This run uses the ASAP7 PDK with modified .lib files. The gates' delay, capacitance and power values were changed, so the results differ from those of the original ASAP7. The other PDK files (.lef, .gds, wire RC) are unchanged.

$ cat src/rtl/pot_scan_ctrl.sv
// pot_scan_ctrl: paddle pot scanner. It dumps the pot capacitors, counts scan
// steps while they charge, and latches each pot's count when its comparator trips.
`default_nettype none

module pot_scan_ctrl #(
   parameter int MAX_COUNT  = 228,
   parameter int DUMP_STEPS = 2
) (
   input  logic       clk,
   input  logic       rst,
   input  logic       scan_tick,
   input  logic       fast_scan,
   input  logic       potgo_wr,
   input  logic [1:0] pot_in,
   output logic [1:0] pot_dump,
   output logic [7:0] pot0_val,
   output logic [7:0] pot1_val,
   output logic [7:0] allpot,
   output logic       busy
);

   localparam int              DW        = (DUMP_STEPS > 1) ? $clog2(DUMP_STEPS) : 1;
   localparam logic [7:0]      MAX_CNT   = 8'(MAX_COUNT);
   localparam logic [DW-1:0]   DUMP_LAST = DW'(DUMP_STEPS - 1);

   typedef enum logic [1:0] {
      ST_IDLE = 2'd0,
      ST_DUMP = 2'd1,
      ST_SCAN = 2'd2
   } state_t;

   state_t        state, state_nxt;
   logic [1:0]    pin_m, pin_s;
   logic [7:0]    counter, counter_nxt;
   logic [DW-1:0] dump_cnt, dump_cnt_nxt;
   logic [1:0]    pot_act, pot_act_nxt;
   logic [7:0]    pot0_nxt, pot1_nxt;
   logic [1:0]    finish;
   logic          step;

   always_ff @(posedge clk or posedge rst) begin
      if (rst) begin
         pin_m <= 2'b00;
         pin_s <= 2'b00;
      end else begin
         pin_m <= pot_in;
         pin_s <= pin_m;
      end
   end

   always_ff @(posedge clk or posedge rst) begin
      if (rst) begin
         state    <= ST_IDLE;
         counter  <= 8'd0;
         dump_cnt <= '0;
         pot_act  <= 2'b00;
         pot0_val <= 8'd0;
         pot1_val <= 8'd0;
      end else begin
         state    <= state_nxt;
         counter  <= counter_nxt;
         dump_cnt <= dump_cnt_nxt;
         pot_act  <= pot_act_nxt;
         pot0_val <= pot0_nxt;
         pot1_val <= pot1_nxt;
      end
   end

   always_comb begin
      step         = fast_scan | scan_tick;
      state_nxt    = state;
      counter_nxt  = counter;
      dump_cnt_nxt = dump_cnt;
      pot_act_nxt  = pot_act;
      pot0_nxt     = pot0_val;
      pot1_nxt     = pot1_val;
      finish       = 2'b00;

      case (state)
         ST_IDLE: counter_nxt = 8'd0;
         ST_DUMP: begin
            if (step) begin
               if (dump_cnt == DUMP_LAST) begin
                  state_nxt   = ST_SCAN;
                  counter_nxt = 8'd0;
               end else begin
                  dump_cnt_nxt = dump_cnt + DW'(1);
               end
            end
         end
         ST_SCAN: begin
            if (step) begin
               // At the terminal count every still-active pot is forced to finish.
               finish = (counter >= MAX_CNT) ? pot_act : (pot_act & pin_s);
               if (finish[0]) pot0_nxt = counter;
               if (finish[1]) pot1_nxt = counter;
               pot_act_nxt = pot_act & ~finish;
               if ((counter >= MAX_CNT) || (pot_act_nxt == 2'b00)) begin
                  state_nxt   = ST_IDLE;
                  counter_nxt = 8'd0;
               end else if (finish == 2'b00) begin
                  counter_nxt = counter + 8'd1;
               end
            end
         end
         default: state_nxt = ST_IDLE;
      endcase

      // A restart overrides sequencing but the latches above still take effect.
      if (potgo_wr) begin
         state_nxt    = ST_DUMP;
         counter_nxt  = 8'd0;
         dump_cnt_nxt = '0;
         pot_act_nxt  = 2'b11;
      end
   end

   assign pot_dump = (state == ST_SCAN) ? ~pot_act : 2'b11;
   assign busy     = (state != ST_IDLE);
   assign allpot   = {6'b000000, pot_act};

endmodule

`default_nettype wire

$ cat config.mk
export PLATFORM = asap7
export DESIGN_NAME = pot_scan_ctrl
export DESIGN_NICKNAME = d
export VERILOG_FILES = /design/src/rtl/pot_scan_ctrl.sv
export SDC_FILE = /design/constraint.sdc
export NUM_CORES = 1
export LEC_CHECK = 0
export BUFFER_PORTS_ARGS = -buffer_cell BUFx4_ASAP7_75t_R
export CORE_MARGIN = 1
export CORE_UTILIZATION = 45
export CORNER = WC
export CTS_CLUSTER_SIZE = 24
export DETAILED_ROUTE_END_ITERATION = 6
export MAX_ROUTING_LAYER = M5
export PLACE_DENSITY = 0.8
export SLEW_MARGIN = 25
export SYNTH_ARGS = -nofsm -noshare
export SYNTH_HDL_FRONTEND = slang
export SYNTH_SLANG_ARGS = --single-unit
export WC_NLDM_LIB_FILES = /design/modified/asap7sc7p5t_AO_RVT_SS_nldm_211120.lib /design/modified/asap7sc7p5t_INVBUF_RVT_SS_nldm_220122.lib /design/modified/asap7sc7p5t_OA_RVT_SS_nldm_211120.lib /design/modified/asap7sc7p5t_SIMPLE_RVT_SS_nldm_211120.lib /design/modified/asap7sc7p5t_SEQ_RVT_SS_nldm_220123.lib
$ cat constraint.sdc
# times in ps, capacitances in fF
create_clock -name clk -period 650 [get_ports clk]
set_input_delay 130 -clock clk [delete_from_list [all_inputs] [get_ports clk]]
set_output_delay 130 -clock clk [all_outputs]
set_load 0.5 [all_outputs]
$ cat asap7_excerpts/config.mk
# Some lines of asap7/config.mk
# A value set with ?= is a default, which the design's own settings replace.
export DONT_USE_CELLS          = *x1p*_ASAP7* *xp*_ASAP7*
export DONT_USE_CELLS          += SDF* ICG*
export PLACE_DENSITY ?= 0.60
export MIN_ROUTING_LAYER       ?= M2
export MIN_CLK_ROUTING_LAYER   ?= M4
export MAX_ROUTING_LAYER       ?= M7
$ cat asap7_excerpts/tech.lef
# Some lines of asap7/lef/asap7_tech_1x_201209.lef
LAYER M2
  TYPE ROUTING ;
  DIRECTION HORIZONTAL ;
  WIDTH 0.018 ;
  PITCH 0.045 0.036 ;
END M2
LAYER M3
  TYPE ROUTING ;
  DIRECTION VERTICAL ;
  PITCH 0.036 ;
  WIDTH 0.018 ;
END M3
LAYER M4
  TYPE ROUTING ;
  DIRECTION HORIZONTAL ;
  PITCH 0.048 ;
  WIDTH 0.024 ;
END M4
LAYER M5
  TYPE ROUTING ;
  DIRECTION VERTICAL ;
  PITCH 0.048 ;
  WIDTH 0.024 ;
END M5
LAYER M6
  TYPE ROUTING ;
  DIRECTION HORIZONTAL ;
  PITCH 0.064 ;
  WIDTH 0.032 ;
END M6
LAYER M7
  TYPE ROUTING ;
  DIRECTION VERTICAL ;
  PITCH 0.064 ;
  WIDTH 0.032 ;
  TYPE ROUTING ;
  DIRECTION VERTICAL ;
END M7
# Some lines of asap7/lef/asap7sc7p5t_28_R_1x_220121a.lef
SITE asap7sc7p5t
  CLASS CORE ;
  SIZE 0.054 BY 0.270 ;
END asap7sc7p5t
$ cat asap7_excerpts/setRC.tcl
# Some lines of asap7/setRC.tcl
# Resistance in kohm and capacitance in fF, per um of wire. Final timing uses extracted values instead.
set_layer_rc -layer M2 -resistance 4.62311E-02 -capacitance 1.84542E-01
set_layer_rc -layer M3 -resistance 3.63251E-02 -capacitance 1.53955E-01
set_layer_rc -layer M4 -resistance 2.03083E-02 -capacitance 1.89434E-01
set_layer_rc -layer M5 -resistance 1.93005E-02 -capacitance 1.71593E-01
set_layer_rc -layer M6 -resistance 1.18619E-02 -capacitance 1.76146E-01
set_layer_rc -layer M7 -resistance 1.25311E-02 -capacitance 1.47030E-01
set_wire_rc -signal -resistance 3.23151E-02 -capacitance 1.73323E-01
set_wire_rc -clock -resistance 5.13971E-02 -capacitance 1.44549E-01
$ cat asap7_excerpts/modified/cells.lib
/* modified .lib (not the original values) */
/* An excerpt, not the whole library; the values are the modified ones that the flow read. Cells:
   for some kinds of gate, the type with the most total area after synthesis of the first run. It
   also covers part of the worst setup path after synthesis of the first run. Delay tables are given
   for some arcs of that path, cut to the rows and columns near its slews and loads. The other
   tables are samples, cut to their first index points. Units and nominal conditions, the same in
   each file, are given once. Everything else is left out. */
/* /design/modified/asap7sc7p5t_AO_RVT_SS_nldm_211120.lib (modified) */
library (asap7sc7p5t_AO_RVT_SS_nldm_211120) {
  delay_model : table_lookup;
  capacitive_load_unit (1,ff);
  leakage_power_unit : "1pW";
  time_unit : "1ps";
  voltage_unit : "1V";
  input_threshold_pct_fall : 50;
  input_threshold_pct_rise : 50;
  nom_voltage : 0.63;
  output_threshold_pct_fall : 50;
  output_threshold_pct_rise : 50;
  slew_lower_threshold_pct_fall : 10;
  slew_lower_threshold_pct_rise : 10;
  slew_upper_threshold_pct_fall : 90;
  slew_upper_threshold_pct_rise : 90;
  lu_table_template (delay_template_7x7_x1) {
    variable_1 : input_net_transition;
    variable_2 : total_output_net_capacitance;
  }
  cell (AOI211x1_ASAP7_75t_R) {
    area : 0.17496;
    pin (Y) {
      direction : output;
      function : "(!A1 * !B * !C) + (!A2 * !B * !C)";
      timing () {
        related_pin : "A2";
        timing_sense : negative_unate;
        timing_type : combinational;
        cell_rise (delay_template_7x7_x1) {
          index_1 ("10, 20, 40");
          index_2 ("5.76, 11.52, 23.04");
          values ( \
            "62.2843, 111.357, 209.43", \
            "64.3102, 113.395, 211.465", \
            "67.7338, 116.853, 214.939" \
          );
        }
      }
    }
    pin (A1) {
      direction : input;
      capacitance : 0.836804;
    }
    pin (A2) {
      direction : input;
      capacitance : 0.927148;
    }
    pin (B) {
      direction : input;
      capacitance : 0.902128;
    }
    pin (C) {
      direction : input;
      capacitance : 0.99485;
    }
  }
  cell (AOI21x1_ASAP7_75t_R) {
    area : 0.11664;
    leakage_power () {
      value : 1139.53;
    }
    pin (Y) {
      direction : output;
      function : "(!A1 * !B) + (!A2 * !B)";
    }
    pin (A1) {
      direction : input;
      capacitance : 1.1324;
    }
    pin (A2) {
      direction : input;
      capacitance : 0.973887;
    }
    pin (B) {
      direction : input;
      capacitance : 1.17298;
    }
  }
}
/* /design/modified/asap7sc7p5t_INVBUF_RVT_SS_nldm_220122.lib (modified) */
library (asap7sc7p5t_INVBUF_RVT_SS_nldm_211120) {
  lu_table_template (delay_template_7x7_x1) {
    variable_1 : input_net_transition;
    variable_2 : total_output_net_capacitance;
  }
  cell (BUFx2_ASAP7_75t_R) {
    area : 0.0729;
    leakage_power () {
      value : 1282.41;
    }
    pin (Y) {
      direction : output;
      function : "A";
    }
    pin (A) {
      direction : input;
      capacitance : 0.37481;
    }
  }
  cell (BUFx3_ASAP7_75t_R) {
    area : 0.08748;
    pin (Y) {
      direction : output;
      function : "A";
      timing () {
        related_pin : "A";
        timing_sense : positive_unate;
        timing_type : combinational;
        cell_rise (delay_template_7x7_x1) {
          index_1 ("80, 160");
          index_2 ("2.88, 5.76, 11.52");
          values ( \
            "62.6778, 71.7077, 88.5195", \
            "80.9907, 90.314, 107.054" \
          );
        }
      }
    }
    pin (A) {
      direction : input;
      capacitance : 0.434903;
    }
  }
  cell (INVx1_ASAP7_75t_R) {
    area : 0.04374;
    leakage_power () {
      value : 671.8;
    }
    pin (Y) {
      direction : output;
      function : "!A";
      timing () {
        related_pin : "A";
        timing_sense : negative_unate;
        timing_type : combinational;
        cell_rise (delay_template_7x7_x1) {
          index_1 ("5, 10, 20");
          index_2 ("0.72, 1.44, 2.88");
          values ( \
            "8.14754, 11.9911, 19.5805", \
            "9.59851, 13.4686, 21.0667", \
            "12.4722, 16.4236, 24.0388" \
          );
        }
      }
    }
    pin (A) {
      direction : input;
      capacitance : 0.439862;
    }
  }
}
/* /design/modified/asap7sc7p5t_OA_RVT_SS_nldm_211120.lib (modified) */
library (asap7sc7p5t_OA_RVT_SS_nldm_211120) {
  lu_table_template (delay_template_7x7_x1) {
    variable_1 : input_net_transition;
    variable_2 : total_output_net_capacitance;
  }
  power_lut_template (power_template_7x7_x1) {
    variable_1 : input_transition_time;
    variable_2 : total_output_net_capacitance;
  }
  cell (OA21x2_ASAP7_75t_R) {
    area : 0.10206;
    leakage_power () {
      value : 1597.24;
    }
    pin (Y) {
      direction : output;
      function : "(A1 * B) + (A2 * B)";
      timing () {
        related_pin : "A2";
        timing_sense : positive_unate;
        timing_type : combinational;
        cell_rise (delay_template_7x7_x1) {
          index_1 ("40, 80, 160");
          index_2 ("1.44, 2.88, 5.76");
          values ( \
            "53.7825, 61.3342, 74.6271", \
            "66.6739, 74.3607, 87.9372", \
            "84.5284, 92.3259, 106.291" \
          );
        }
      }
      internal_power () {
        related_pin : "B";
        when : "(!A1 * A2)";
        rise_power (power_template_7x7_x1) {
          index_1 ("5, 10");
          index_2 ("1.44, 2.88, 5.76");
          values ( \
            "0.156926, 0.163819, 0.170242", \
            "0.15473, 0.161381, 0.167914" \
          );
        }
      }
    }
    pin (A1) {
      direction : input;
      capacitance : 0.518135;
    }
    pin (A2) {
      direction : input;
      capacitance : 0.548353;
    }
    pin (B) {
      direction : input;
      capacitance : 0.536924;
    }
  }
}
/* /design/modified/asap7sc7p5t_SIMPLE_RVT_SS_nldm_211120.lib (modified) */
library (asap7sc7p5t_SIMPLE_RVT_SS_nldm_211120) {
  lu_table_template (delay_template_7x7_x1) {
    variable_1 : input_net_transition;
    variable_2 : total_output_net_capacitance;
  }
  power_lut_template (power_template_7x7_x1) {
    variable_1 : input_transition_time;
    variable_2 : total_output_net_capacitance;
  }
  cell (AND2x2_ASAP7_75t_R) {
    area : 0.08748;
    leakage_power () {
      value : 1422.83;
    }
    pin (Y) {
      direction : output;
      function : "(A * B)";
    }
    pin (A) {
      direction : input;
      capacitance : 0.398271;
    }
    pin (B) {
      direction : input;
      capacitance : 0.436445;
    }
  }
  cell (AND3x4_ASAP7_75t_R) {
    area : 0.20412;
    pin (Y) {
      direction : output;
      function : "(A * B * C)";
      timing () {
        related_pin : "C";
        timing_sense : positive_unate;
        timing_type : combinational;
        cell_fall (delay_template_7x7_x1) {
          index_1 ("80, 160");
          index_2 ("2.88, 5.76");
          values ( \
            "98.4472, 106.294", \
            "129.846, 138.439" \
          );
        }
      }
    }
    pin (A) {
      direction : input;
      capacitance : 0.827389;
    }
    pin (B) {
      direction : input;
      capacitance : 0.79;
    }
    pin (C) {
      direction : input;
      capacitance : 0.818356;
    }
  }
  cell (NAND2x1_ASAP7_75t_R) {
    area : 0.08748;
    leakage_power () {
      value : 1070.89;
    }
    pin (Y) {
      direction : output;
      function : "(!A) + (!B)";
      timing () {
        related_pin : "A";
        timing_sense : negative_unate;
        timing_type : combinational;
        cell_rise (delay_template_7x7_x1) {
          index_1 ("5, 10");
          index_2 ("0.72, 1.44");
          values ( \
            "18.2664, 24.0584", \
            "20.2728, 26.1146" \
          );
        }
      }
      internal_power () {
        related_pin : "B";
        rise_power (power_template_7x7_x1) {
          index_1 ("5, 10");
          index_2 ("0.72, 1.44, 2.88");
          values ( \
            "0.168769, 0.174048, 0.177888", \
            "0.161838, 0.168448, 0.173026" \
          );
        }
      }
    }
    pin (A) {
      direction : input;
      capacitance : 0.943397;
    }
    pin (B) {
      direction : input;
      capacitance : 0.942933;
    }
  }
  cell (NOR2x1_ASAP7_75t_R) {
    area : 0.08748;
    leakage_power () {
      value : 1190.23;
    }
    pin (Y) {
      direction : output;
      function : "(!A * !B)";
      timing () {
        related_pin : "A";
        timing_sense : negative_unate;
        timing_type : combinational;
        cell_rise (delay_template_7x7_x1) {
          index_1 ("5, 10");
          index_2 ("0.72, 1.44");
          values ( \
            "22.1721, 29.5657", \
            "24.7671, 32.2156" \
          );
        }
      }
    }
    pin (A) {
      direction : input;
      capacitance : 0.902597;
    }
    pin (B) {
      direction : input;
      capacitance : 0.917428;
    }
  }
  cell (OR2x2_ASAP7_75t_R) {
    area : 0.08748;
    pin (Y) {
      direction : output;
      function : "(A) + (B)";
      timing () {
        related_pin : "A";
        timing_sense : positive_unate;
        timing_type : combinational;
        cell_fall (delay_template_7x7_x1) {
          index_1 ("10, 20, 40, 80");
          index_2 ("1.44, 2.88");
          values ( \
            "36.4932, 41.68", \
            "39.0177, 44.2027", \
            "43.8406, 48.9926", \
            "51.583, 57.0175" \
          );
        }
      }
    }
    pin (A) {
      direction : input;
      capacitance : 0.439922;
    }
    pin (B) {
      direction : input;
      capacitance : 0.452744;
    }
  }
  cell (OR3x1_ASAP7_75t_R) {
    area : 0.08748;
    leakage_power () {
      value : 973.409;
    }
    pin (Y) {
      direction : output;
      function : "(A) + (B) + (C)";
    }
    pin (A) {
      direction : input;
      capacitance : 0.510736;
    }
    pin (B) {
      direction : input;
      capacitance : 0.47514;
    }
    pin (C) {
      direction : input;
      capacitance : 0.475624;
    }
  }
  cell (TIEHIx1_ASAP7_75t_R) {
    area : 0.04374;
    leakage_power () {
      value : 0.654542;
    }
    pin (H) {
      direction : output;
      function : "1";
    }
  }
  cell (XNOR2x2_ASAP7_75t_R) {
    area : 0.16038;
    leakage_power () {
      value : 2820.77;
    }
    pin (Y) {
      direction : output;
      function : "(A * B) + (!A * !B)";
      timing () {
        related_pin : "A";
        timing_sense : positive_unate;
        timing_type : combinational;
        when : "B";
        cell_rise (delay_template_7x7_x1) {
          index_1 ("5, 10");
          index_2 ("1.44, 2.88, 5.76");
          values ( \
            "39.6379, 46.953, 59.5924", \
            "41.2829, 48.6006, 61.2412" \
          );
        }
      }
    }
    pin (A) {
      direction : input;
      capacitance : 0.685665;
    }
    pin (B) {
      direction : input;
      capacitance : 0.652681;
    }
  }
}
/* /design/modified/asap7sc7p5t_SEQ_RVT_SS_nldm_220123.lib (modified) */
library (asap7sc7p5t_SEQ_RVT_SS_nldm_220123) {
  lu_table_template (delay_template_7x7) {
    variable_1 : input_net_transition;
    variable_2 : total_output_net_capacitance;
  }
  power_lut_template (passive_power_template_7x1) {
    variable_1 : input_transition_time;
  }
  cell (DFFASRHQNx1_ASAP7_75t_R) {
    area : 0.37908;
    leakage_power () {
      value : 2442.68;
    }
    pin (QN) {
      direction : output;
      function : "IQN";
      timing () {
        related_pin : "CLK";
        timing_sense : non_unate;
        timing_type : rising_edge;
        cell_fall (delay_template_7x7) {
          index_1 ("5, 10");
          index_2 ("1.44, 2.88, 5.76");
          values ( \
            "142.62, 165.191, 197.866", \
            "145.567, 168.143, 200.795" \
          );
        }
      }
    }
    pin (CLK) {
      direction : input;
      capacitance : 0.321147;
      internal_power () {
        when : "(!D * !RESETN * !SETN * !QN)";
        rise_power (passive_power_template_7x1) {
          index_1 ("5, 10");
          values ( \
            "0.239863, 0.238086" \
          );
        }
      }
    }
    pin (D) {
      direction : input;
      capacitance : 0.39058;
    }
    pin (RESETN) {
      direction : input;
      capacitance : 0.520979;
    }
    pin (SETN) {
      direction : input;
      capacitance : 0.759543;
    }
    ff (IQN,IQNN) {
      clear : "!SETN";
      clocked_on : "CLK";
      next_state : "!D";
      preset : "!RESETN";
    }
  }
}
(results with the modified .lib)
---- Use of the excerpt's cells after synthesis of the first run ----
instances and area
  cell              number  area of all instances (sq um)
  DFFASRHQNx1       33      12.510
  NAND2x1           19      1.662
  OA21x2            14      1.429
  INVx1             28      1.225
  OR3x1             12      1.050
  BUFx2             11      0.802
  AOI21x1           6       0.700
  AND2x2            5       0.437
  NOR2x1            5       0.437
  OR2x2             4       0.350
  BUFx3             3       0.262
  AND3x4            1       0.204
  AOI211x1          1       0.175
  XNOR2x2           1       0.160
  TIEHIx1           1       0.044
  other types (18)  34      4.549
  total             178     25.996

---- Cell delays on the worst setup path before layout of the first run ----
OpenSTA, ideal clock, no wires.
start of the path
  path kind ............................... register to register
  launch clock arrival .................... 0.0 ps
arc by arc
  cell         timing arc  edge in and out  input slew (ps)  fanout  load (fF)  cell delay (ps)
  DFFASRHQNx1  CLK to QN   rise to fall     0.0              5       3.61       170.5
  AND3x4       C to Y      fall to fall     106.4            3       2.70       108.3
  OR2x2        A to Y      fall to fall     30.4             2       1.51       41.8
  AOI211x1     A2 to Y     fall to rise     17.9             7       6.09       66.7
  BUFx3        A to Y      rise to rise     133.0            10      6.27       85.5
  OA21x2       A2 to Y     rise to rise     51.4             1       0.39       51.9
at the end point
  data arrival time ....................... 524.7 ps
  data required time ...................... 594.1 ps
  slack ................................... 69.4 ps

(results with the modified .lib)
==> results of run 1 <==
-- stage by stage --
step                      total power [mW]  cells  util, %  setup slack, ps  instance area [um2]
after CTS                            0.152    296     58.1             66.3                 32.0
after floorplan                      0.108    215        -             69.4                 27.6
after detailed placement             0.131    288     57.1             75.6                 31.5
after global routing                 0.157    296     58.1             51.7                 32.0
after global placement               0.130    288     57.1             78.9                 31.5
final                                0.151    296     58.1             63.0                 32.0
-- critical path, stage by stage (launching register included) --
cell and delay [ps]:
DFFASRHQNx1 164, AND3x4 81, NOR2x2 39, OR5x1 114, OA211x2 108, OAI22x1 30
-- state kept, by name, summed over array words and instances (netlist names) --
signal / flops
dump_cnt: 1
pin_s: 2
state: 2
pot1_val: 8
pot_act: 2
pot0_val: 8
pin_m: 2
counter: 8
-- cell families after synthesis --
logic type	count (synthesis)	share of synthesized area [%]
AND/OR/NAND/NOR	54	20.2
buffers and inverters	46	12.2
AO/OA/AOI/OAI	42	18.5
flip-flops	33	48.1
other	2	0.337
XOR/XNOR	1	0.617
-- area by class of cell --
class	instances	area [um2]	share of cell area (%)
clock inverters	2	0.117	0.364
well taps	54	1.57	4.92
tie cells	39	1.71	5.33
repair buffers	37	4.21	13.2
inverters	28	1.22	3.83
clock buffers	6	0.437	1.37
flip-flops and latches	33	12.5	39.1
multi-input cells	97	10.2	32.0
-- power breakdown --
part	switching [mW]	total [mW]	leakage, nW	internal [mW]
Clock	0.0124	0.0218	5.19	0.00939
Combinational	0.0171	0.0592	168	0.0419
Sequential	0.00536	0.0700	48.4	0.0645
-- placed cells by master, fill, tap and decap left out, types with 2 or more instances in the layout --
cell type and n:
BUFx6f 10, OA21x2 14, OAI22x1 6, INVx1 28, TIEHIx1 33, AO21x1 6
DFFASRHQNx1 33, TIELOx1 6, OA211x2 6, AOI21x1 6, BUFx4 27, AND2x2 5
NAND2x1 19, BUFx2 6, INVx2 2, NOR2x1 5, OR2x2 4, OR3x1 12
-- routing by layer --
metal | track usage (%) | up-vias
M7 | - | -
M6 | - | 0
M5 | 2.48 | 0
M4 | 2.46 | 26
M3 | 11.9 | 84
M2 | 12.5 | 909
M1 | - | 653
-- final timing paths --
path / depth (start not counted) / slack, ps / end
worst max-delay path: 5 / 63 / counter[1]
worst min-delay path: 1 / 34 / pin_m[1]
worst max register to register: 5 / 63 / counter[1]
worst min register to register: 1 / 98 / pin_s[1]
max in group asynchronous: 3 / 540 / counter[0]
min in group asynchronous: 3 / 59 / pot0_val[3]
==> flow_summary_export.csv, run 1 <==
group,metric,value,unit
outcome,outcome,"completed",
clock_tree,clock_tree.root_cell,"BUFx2",
timing,period_minus_slack,587,ps
clock_tree,clkTransAtPathRegs,53,ps
placement,place_congestion,0.540,
clock_tree,insertion_delay,93,ps
layout,area_growth,23.2,%
layout,nets,248,
grt,grt-ovfl-total,0,
routing,firstDrtPassIters,3,
yosys,ys.warnings.count,1,
timing,setup_viol,0,
yosys,synth_ff_type,"DFFASRHQNx1",
setup_path,worst-path-max-fanout,9,
setup_path,worst-endpoint-required,693,ps
routing,wl_m2,152,um
routing,route.m4.wl,34,um
timing,skew,7.47,ps
timing,hold_slack,34.2,ps
routing,routed_wl,412,um
clock_tree,cts_setup_buffers,0,
grt,grt_start_max_net_pins,34,
floorplanning,die_x,9.60,um
floorplanning,rows,27,
yosys,ys_ff_latch,33,
routing,vias,1672,
setup_path,cp.arrival,630,ps
layout,fillers,304,
setup_path,critical_path_class,"register to register",
timing,maxSlewViolCount,0,
timing,fmax,1700,MHz
grt,track_usage,7.79,%
floorplanning,die_h,9.60,um
timing,relSlewSlack,54.2,%
routing,drt_iter0_markers,66,
yosys,synth.avg_cell_area,0.146,um2
clock_tree,post_cts_resized,0,
yosys,synth.most_common_cell,"DFFASRHQNx1",
setup_path,r2r-start,"counter[2]",
yosys,yosysSeqAreaShare,48.1,%
clock_tree,tritoncts,"done",
yosys,yosysTopAreaCell,"DFFASRHQNx1",
clock_tree,h-tree-depth,2,
pwr,powerDensity,4710,nW/um2
yosys,syn-cell-area,26.0,um2
floorplanning,dieArea,92.2,um2
setup_path,startpoint,"counter[2]",
grt,grt_pass1_wl,685,um
timing,tightest_slew,146,ps
yosys,synthTopCellsByArea,"DFFASRHQNx1 (48%), NAND2x1 (6.4%), OA21x2 (5.5%), INVx1 (4.7%), OR3x1 (4.0%)",
routing,wire_per_inst,1.39,um
routing,drc,0,
setup_path,start_kind,"register",
clock_tree,hold_buffers,0,
clock_tree,cts_num_sinks,33,
routing,dr.max_layer_used,"M5",
timing,fin_tns_setup,0,ps
clock_tree,cts_buffers,5,
hold_path,hold_path_class,"input port to register",
grt,grt_pass1_vias,1589,
hold_path,worstHoldStart,"pot_in[1]",
yosys,async_flop_share,100,%
timing,post-route-period-util,90.3,%
clock_tree,clockBufferDepth,2,
yosys,yosysUniqueCellTypes,33,
yosys,synth_common_cells,"DFFASRHQNx1 (33), INVx1 (28), NAND2x1 (19)",
routing,dr_wl_m3,202,um
timing,finalHoldViolations,0,
placement,port_buffers,27,
pwr,p_leak,222,nW
routing,routed_via_density,5.65,
timing,rsz0062_at_grt,"no",
yosys,synthCells,178,
pwr,irDropWorstVdd,825,uV
floorplanning,initial_utilization,47.2,%
layout,drive_gt1_share,33.1,%
setup_path,crit_path_end_kind,"register",
placement,place_hpwl,314,um
floorplanning,core,55.1,um2
floorplanning,io_pins,34,
layout,antenna_cells,0,
yosys,yosysTopAreaCellShare,48.1,%
routing,ant_nets,0,
job,maxCapViolCount,0,
Note: power is estimated with default switching activity, not from simulation.
==> run 2, diff against run 1 <==
--- a/config.mk
+++ b/config.mk
@@ -6,13 +6,16 @@
 export NUM_CORES = 1
 export LEC_CHECK = 0
 export BUFFER_PORTS_ARGS = -buffer_cell BUFx4_ASAP7_75t_R
+export CELL_PAD_IN_SITES_DETAIL_PLACEMENT = 0
+export CELL_PAD_IN_SITES_GLOBAL_PLACEMENT = 1
 export CORE_MARGIN = 1
 export CORE_UTILIZATION = 45
 export CORNER = WC
 export CTS_CLUSTER_SIZE = 24
 export DETAILED_ROUTE_END_ITERATION = 6
 export MAX_ROUTING_LAYER = M5
-export PLACE_DENSITY = 0.8
+export PLACE_DENSITY = 0.93
+export SKIP_LAST_GASP = 1
 export SLEW_MARGIN = 25
 export SYNTH_ARGS = -nofsm -noshare
 export SYNTH_HDL_FRONTEND = slang
(results with the modified .lib)
==> run 2 against run 1 <==
Die area unchanged. Critical path depth unchanged. Largest power group unchanged. Largest cell class unchanged. Fmax down 1.8%. Final cell count down 0.68%. Register-to-register slack worse by 10 ps. Clock skew up 0.94 ps. First-iteration DRC count up 38%. Highest routed layer unchanged. Clock power down 13%. Critical endpoint is now counter[3]. Via count down 1.2%. Global-route usage down 0.15 points. Count of clock-buffer cells in the layout down 1.
==> flow_summary_export.csv, run 2 (same netlist as run 1, synthesis figures left out) <==
group,metric,value,unit
timing,setup_viol,0,
hold_path,worstHoldStart,"pot_in[1]",
clock_tree,cts_setup_buffers,0,
routing,firstDrtPassIters,2,
grt,grt-ovfl-total,0,
floorplanning,rows,27,
timing,post-route-period-util,91.9,%
layout,final_cell_mix,"DFFASRHQNx1 (33), TIEHIx1 (33), INVx1 (28)",
routing,ant_nets,0,
timing,relSlewSlack,52.1,%
grt,track_usage,7.64,%
setup_path,timing.rr.end,"counter[3]",
clock_tree,h-tree-depth,2,
setup_path,start_kind,"register",
setup_path,worst-path-max-fanout,9,
clock_tree,clockBufferDepth,2,
timing,finalHoldViolations,0,
setup_path,critical_path_class,"register to register",
timing,fmax,1670,MHz
timing,period_minus_slack,597,ps
timing,tightest_slew,153,ps
setup_path,cp.arrival,636,ps
floorplanning,die_x,9.60,um
pwr,p_leak,220,nW
placement,place_congestion,0.533,
setup_path,r2r-start,"state[0]",
floorplanning,dieArea,92.2,um2
placement,port_buffers,27,
layout,antenna_cells,0,
hold_path,hold_path_class,"input port to register",
pwr,powerDensity,4650,nW/um2
clock_tree,clock_tree.root_cell,"BUFx2",
clock_tree,cts_buffers,5,
layout,drive_gt1_share,32.5,%
routing,drt_iter0_markers,91,
setup_path,r2r_slack,53,ps
setup_path,worst-endpoint-required,689,ps
routing,drc,0,
routing,routed_wl,406,um
routing,routed_via_density,5.62,
layout,post-route-util,57.9,%
outcome,outcome,"completed",
placement,place_hpwl,315,um
floorplanning,die_h,9.60,um
clock_tree,cts_num_sinks,33,
grt,grt_pass1_wl,678,um
setup_path,rr_worst_depth,5,
floorplanning,core,55.1,um2
timing,rsz0062_at_grt,"no",
routing,wire_per_inst,1.38,um
clock_tree,clkTransAtPathRegs,46,ps
layout,fillers,293,
pwr,fin_total_pwr,0.148,mW
timing,maxSlewViolCount,0,
timing,fin_tns_setup,0,ps
grt,grt_pass1_vias,1582,
setup_path,max_stage_delay,180,ps
setup_path,crit_path_end_kind,"register",
clock_tree,tritoncts,"done",
hold_path,hold_end,"pin_m[1]",
setup_path,crit_slowest_cell,"DFFASRHQNx1",
timing,skew,8.42,ps
pwr,irDropWorstVdd,757,uV
setup_path,cp_cell_sequence,"INVx1 > OR3x1 > OR5x1 > OA211x2 > OAI22x1",
floorplanning,io_pins,34,
job,maxCapViolCount,0,
layout,nets,248,
clock_tree,insertion_delay,94,ps
floorplanning,initial_utilization,47.2,%
routing,vias,1652,
clock_tree,hold_buffers,0,
hold_path,holdPathStages,1,
clock_tree,post_cts_resized,0,
layout,area_growth,22.7,%
layout,largestRegisters,"counter: 8 flops, pot0_val: 8 flops, pot1_val: 8 flops",
grt,grt_start_max_net_pins,34,
[run 2: cell count changes in the layout (fill, tap and decap cells not counted), sizes merged]
cell and delta:
BUF -1, INV -1
[run 2: cell type report]
class | instances | area (um2) | share of cell area, %
clock buffer | 5 | 0.365 | 1.14
clock inverter | 1 | 0.0583 | 0.183
inverter | 28 | 1.22 | 3.84
multi-input combinational | 97 | 10.2 | 32.1
sequential | 33 | 12.5 | 39.2
tap | 54 | 1.57 | 4.94
tie | 39 | 1.71 | 5.35
timing repair buffer | 37 | 4.21 | 13.2
[run 2: worst max-delay path by stage]
stage	start	to	slack (ps)	depth (start not counted)
floorplan	counter[4]	pot0_val[0]	69	5
global placement	state[0]	counter[6]	68	5
detailed placement	state[0]	counter[2]	57	5
CTS	state[0]	counter[3]	53	5
global route	state[0]	counter[2]	36	5
finish	state[0]	counter[3]	53	5
[run 2: worst max-delay path, delay by kind of cell (launching register included)]
family | cells | cell delay (ps)
compound gates | 2 | 134
simple gates | 2 | 177
buf+inv | 1 | 52
flops | 1 | 180
[run 2: stage by stage]
| step | cell area [um2] | hold WS (ps) | cells | setup slack (ps) |
|---|---|---|---|---|
| detailed placement | 31.5 | 97.8 | 288 | 57.4 |
| global placement | 31.5 | 96.7 | 288 | 67.9 |
| CTS | 31.9 | 32.7 | 294 | 52.5 |
| global route | 31.9 | 24.7 | 294 | 36.3 |
| finish | 31.9 | 37.4 | 294 | 52.5 |
| floorplan | 27.6 | 96.4 | 215 | 69.4 |
[run 2: report_power, final]
group	internal, mW	switching (mW)
combinational	0.0422	0.0173
sequential	0.0646	0.00503
clock	0.00750	0.0114
total	0.114	0.0336
[run 2: layer usage]
metal | vias to the layer above | track usage (%) | wire (um)
M7 | - | - | 0
M4 | 25 | 2.51 | 39
M5 | 0 | 2.62 | 20
M1 | 651 | - | -
M2 | 898 | 12.4 | 152
M3 | 78 | 11.3 | 194
M6 | 0 | - | 0
==> run 3, diff against run 2 <==
--- a/config.mk
+++ b/config.mk
@@ -13,8 +13,10 @@
 export CORNER = WC
 export CTS_CLUSTER_SIZE = 24
 export DETAILED_ROUTE_END_ITERATION = 6
+export GPL_ROUTABILITY_DRIVEN = 0
 export MAX_ROUTING_LAYER = M5
 export PLACE_DENSITY = 0.93
+export RECOVER_POWER = 50
 export SKIP_LAST_GASP = 1
 export SLEW_MARGIN = 25
 export SYNTH_ARGS = -nofsm -noshare
(results with the modified .lib)
==> run 3 against run 2 <==
Routed wire length down 0.49%. Core utilization is 0.26 points lower. Via count is essentially flat. Clock power is essentially flat. Critical path type unchanged.
==> flow_summary_export.csv, run 3 (same netlist as run 1, synthesis figures left out) <==
group,metric,value,unit
placement,place_hpwl,315,um
pwr,clockPowerShare,12.8,%
clock_tree,insertion_delay,94,ps
timing,relSlewSlack,29.3,%
clock_tree,h-tree-depth,2,
routing,ant_nets,0,
floorplanning,initial_utilization,47.2,%
setup_path,worst-endpoint-required,688,ps
timing,rsz0062_at_grt,"no",
timing,maxSlewViolCount,0,
routing,wire_per_inst,1.37,um
pwr,swShare,22.8,%
floorplanning,io_pins,34,
timing,tightest_slew,226,ps
clock_tree,cts_setup_buffers,0,
layout,nets,248,
floorplanning,dieArea,92.2,um2
grt,grt-ovfl-total,0,
pwr,irDropWorstVdd,758,uV
clock_tree,tritoncts,"done",
layout,final_cell_mix,"DFFASRHQNx1 (33), TIEHIx1 (33), INVx1 (28)",
clock_tree,clock_tree.root_cell,"BUFx2",
timing,setup_ws,50.9,ps
outcome,outcome,"completed",
pwr,powerDensity,4660,nW/um2
floorplanning,rows,27,
clock_tree,clockBufferDepth,2,
clock_tree,post_cts_resized,0,
layout,area_growth,22.1,%
clock_tree,cts_buffers,5,
setup_path,critical_path_class,"register to register",
grt,track_usage,7.64,%
hold_path,hold_path_class,"input port to register",
placement,port_buffers,27,
timing,period_minus_slack,599,ps
setup_path,max_stage_delay,180,ps
grt,grt_pass1_wl,678,um
timing,post-route-period-util,92.2,%
floorplanning,die_h,9.60,um
setup_path,crit_path_end_kind,"register",
timing,fin_tns_setup,0,ps
clock_tree,clkTransAtPathRegs,46,ps
pwr,p_int,0.114,mW
pwr,comb_power_share,40.1,%
setup_path,cp.arrival,637,ps
setup_path,worst-path-max-fanout,9,
job,maxCapViolCount,0,
layout,largestRegisters,"counter: 8 flops, pot0_val: 8 flops, pot1_val: 8 flops",
setup_path,cp_top_family,"flip-flops",
setup_path,cp_cell_sequence,"INVx1 > OR3x1 > OR5x1 > OA211x2 > OAI22x1",
pwr,p_leak,217,nW
pwr,p_seq_share,47.1,%
routing,routed_wl,404,um
floorplanning,core,55.1,um2
routing,routed_via_density,5.62,
timing,setup_viol,0,
layout,drive_gt1_share,32.5,%
clock_tree,hold_buffers,0,
routing,vias,1651,
pwr,power.net_switching,0.0337,mW
clock_tree,cts_num_sinks,33,
timing,fmax,1670,MHz
timing,finalHoldViolations,0,
layout,post-route-util,57.6,%
placement,preCtsSetupSlack,57.4,ps
routing,drc,0,
floorplanning,die_x,9.60,um
timing,skew,8.84,ps
setup_path,start_kind,"register",
routing,drt_iter0_markers,72,
setup_path,critPathBufInv,1,
routing,firstDrtPassIters,2,
grt,grt_start_max_net_pins,34,
grt,grt_pass1_vias,1582,
pwr,fin_total_pwr,0.148,mW
setup_path,crit_slowest_cell,"DFFASRHQNx1",
layout,antenna_cells,0,
==> run 3: cell types whose count changed in the layout (fill, tap and decap cells not counted) <==
cell	previous run	this run
BUFx6f	10	8
BUFx2	5	7
==> run 3: worst register-to-register path, delay by kind of cell (launching register included) <==
family,cells,stage delay (ps)
flops,1,180
simple gates,2,179
compound gates,2,135
buf+inv,1,52
==> run 3: layout make-up <==
type | instances | area (um2)
clock inverters | 1 | 0.0583
multi-input cells | 97 | 10.2
repair buffers | 37 | 4.07
flip-flops and latches | 33 | 12.5
inverters | 28 | 1.22
clock buffers | 5 | 0.365
tie cells | 39 | 1.71
fillers | 294 | 23.4
well taps | 54 | 1.57
==> run 3: worst paths after layout <==
path / from / endpoint / slack, ps / cells after the start
hold reg to reg: pin_m[1] / pin_s[1] / 96 / 1
min in group asynchronous: rst / counter[5] / 101 / 3
setup / recovery: state[0] / counter[3] / 51 / 5
hold / removal: pot_in[1] / pin_m[1] / 37 / 1
max in group asynchronous: rst / pot_act[0] / 478 / 3
setup reg to reg: state[0] / counter[3] / 51 / 5
==> run 3: power groups by stage <==
stage                     clock, mW  combinational [mW]  sequential, mW
final                        0.0189              0.0593          0.0697
after global routing         0.0207              0.0624          0.0705
after CTS                    0.0193              0.0603          0.0698
after detailed placement          0              0.0602          0.0714
after global placement            0              0.0596          0.0711
after floorplan                   0              0.0373          0.0704
==> run 3: through the flow <==
step | hold slack [ps] | area (um2) | cells
after detailed placement | 97.8 | 31.5 | 288
after global routing | 24.7 | 31.7 | 294
after CTS | 32.7 | 31.9 | 294
final | 37.5 | 31.7 | 294
after global placement | 96.7 | 31.5 | 288
after floorplan | 96.4 | 27.6 | 215
==> run 3: metal layers <==
layer / up-vias / global-route usage, % / routed length, um
M7: - / - / 0
M6: 0 / - / 0
M5: 0 / 2.62 / 20
M4: 25 / 2.51 / 41
M3: 81 / 11.3 / 189
M2: 894 / 12.4 / 153
M1: 651 / - / -
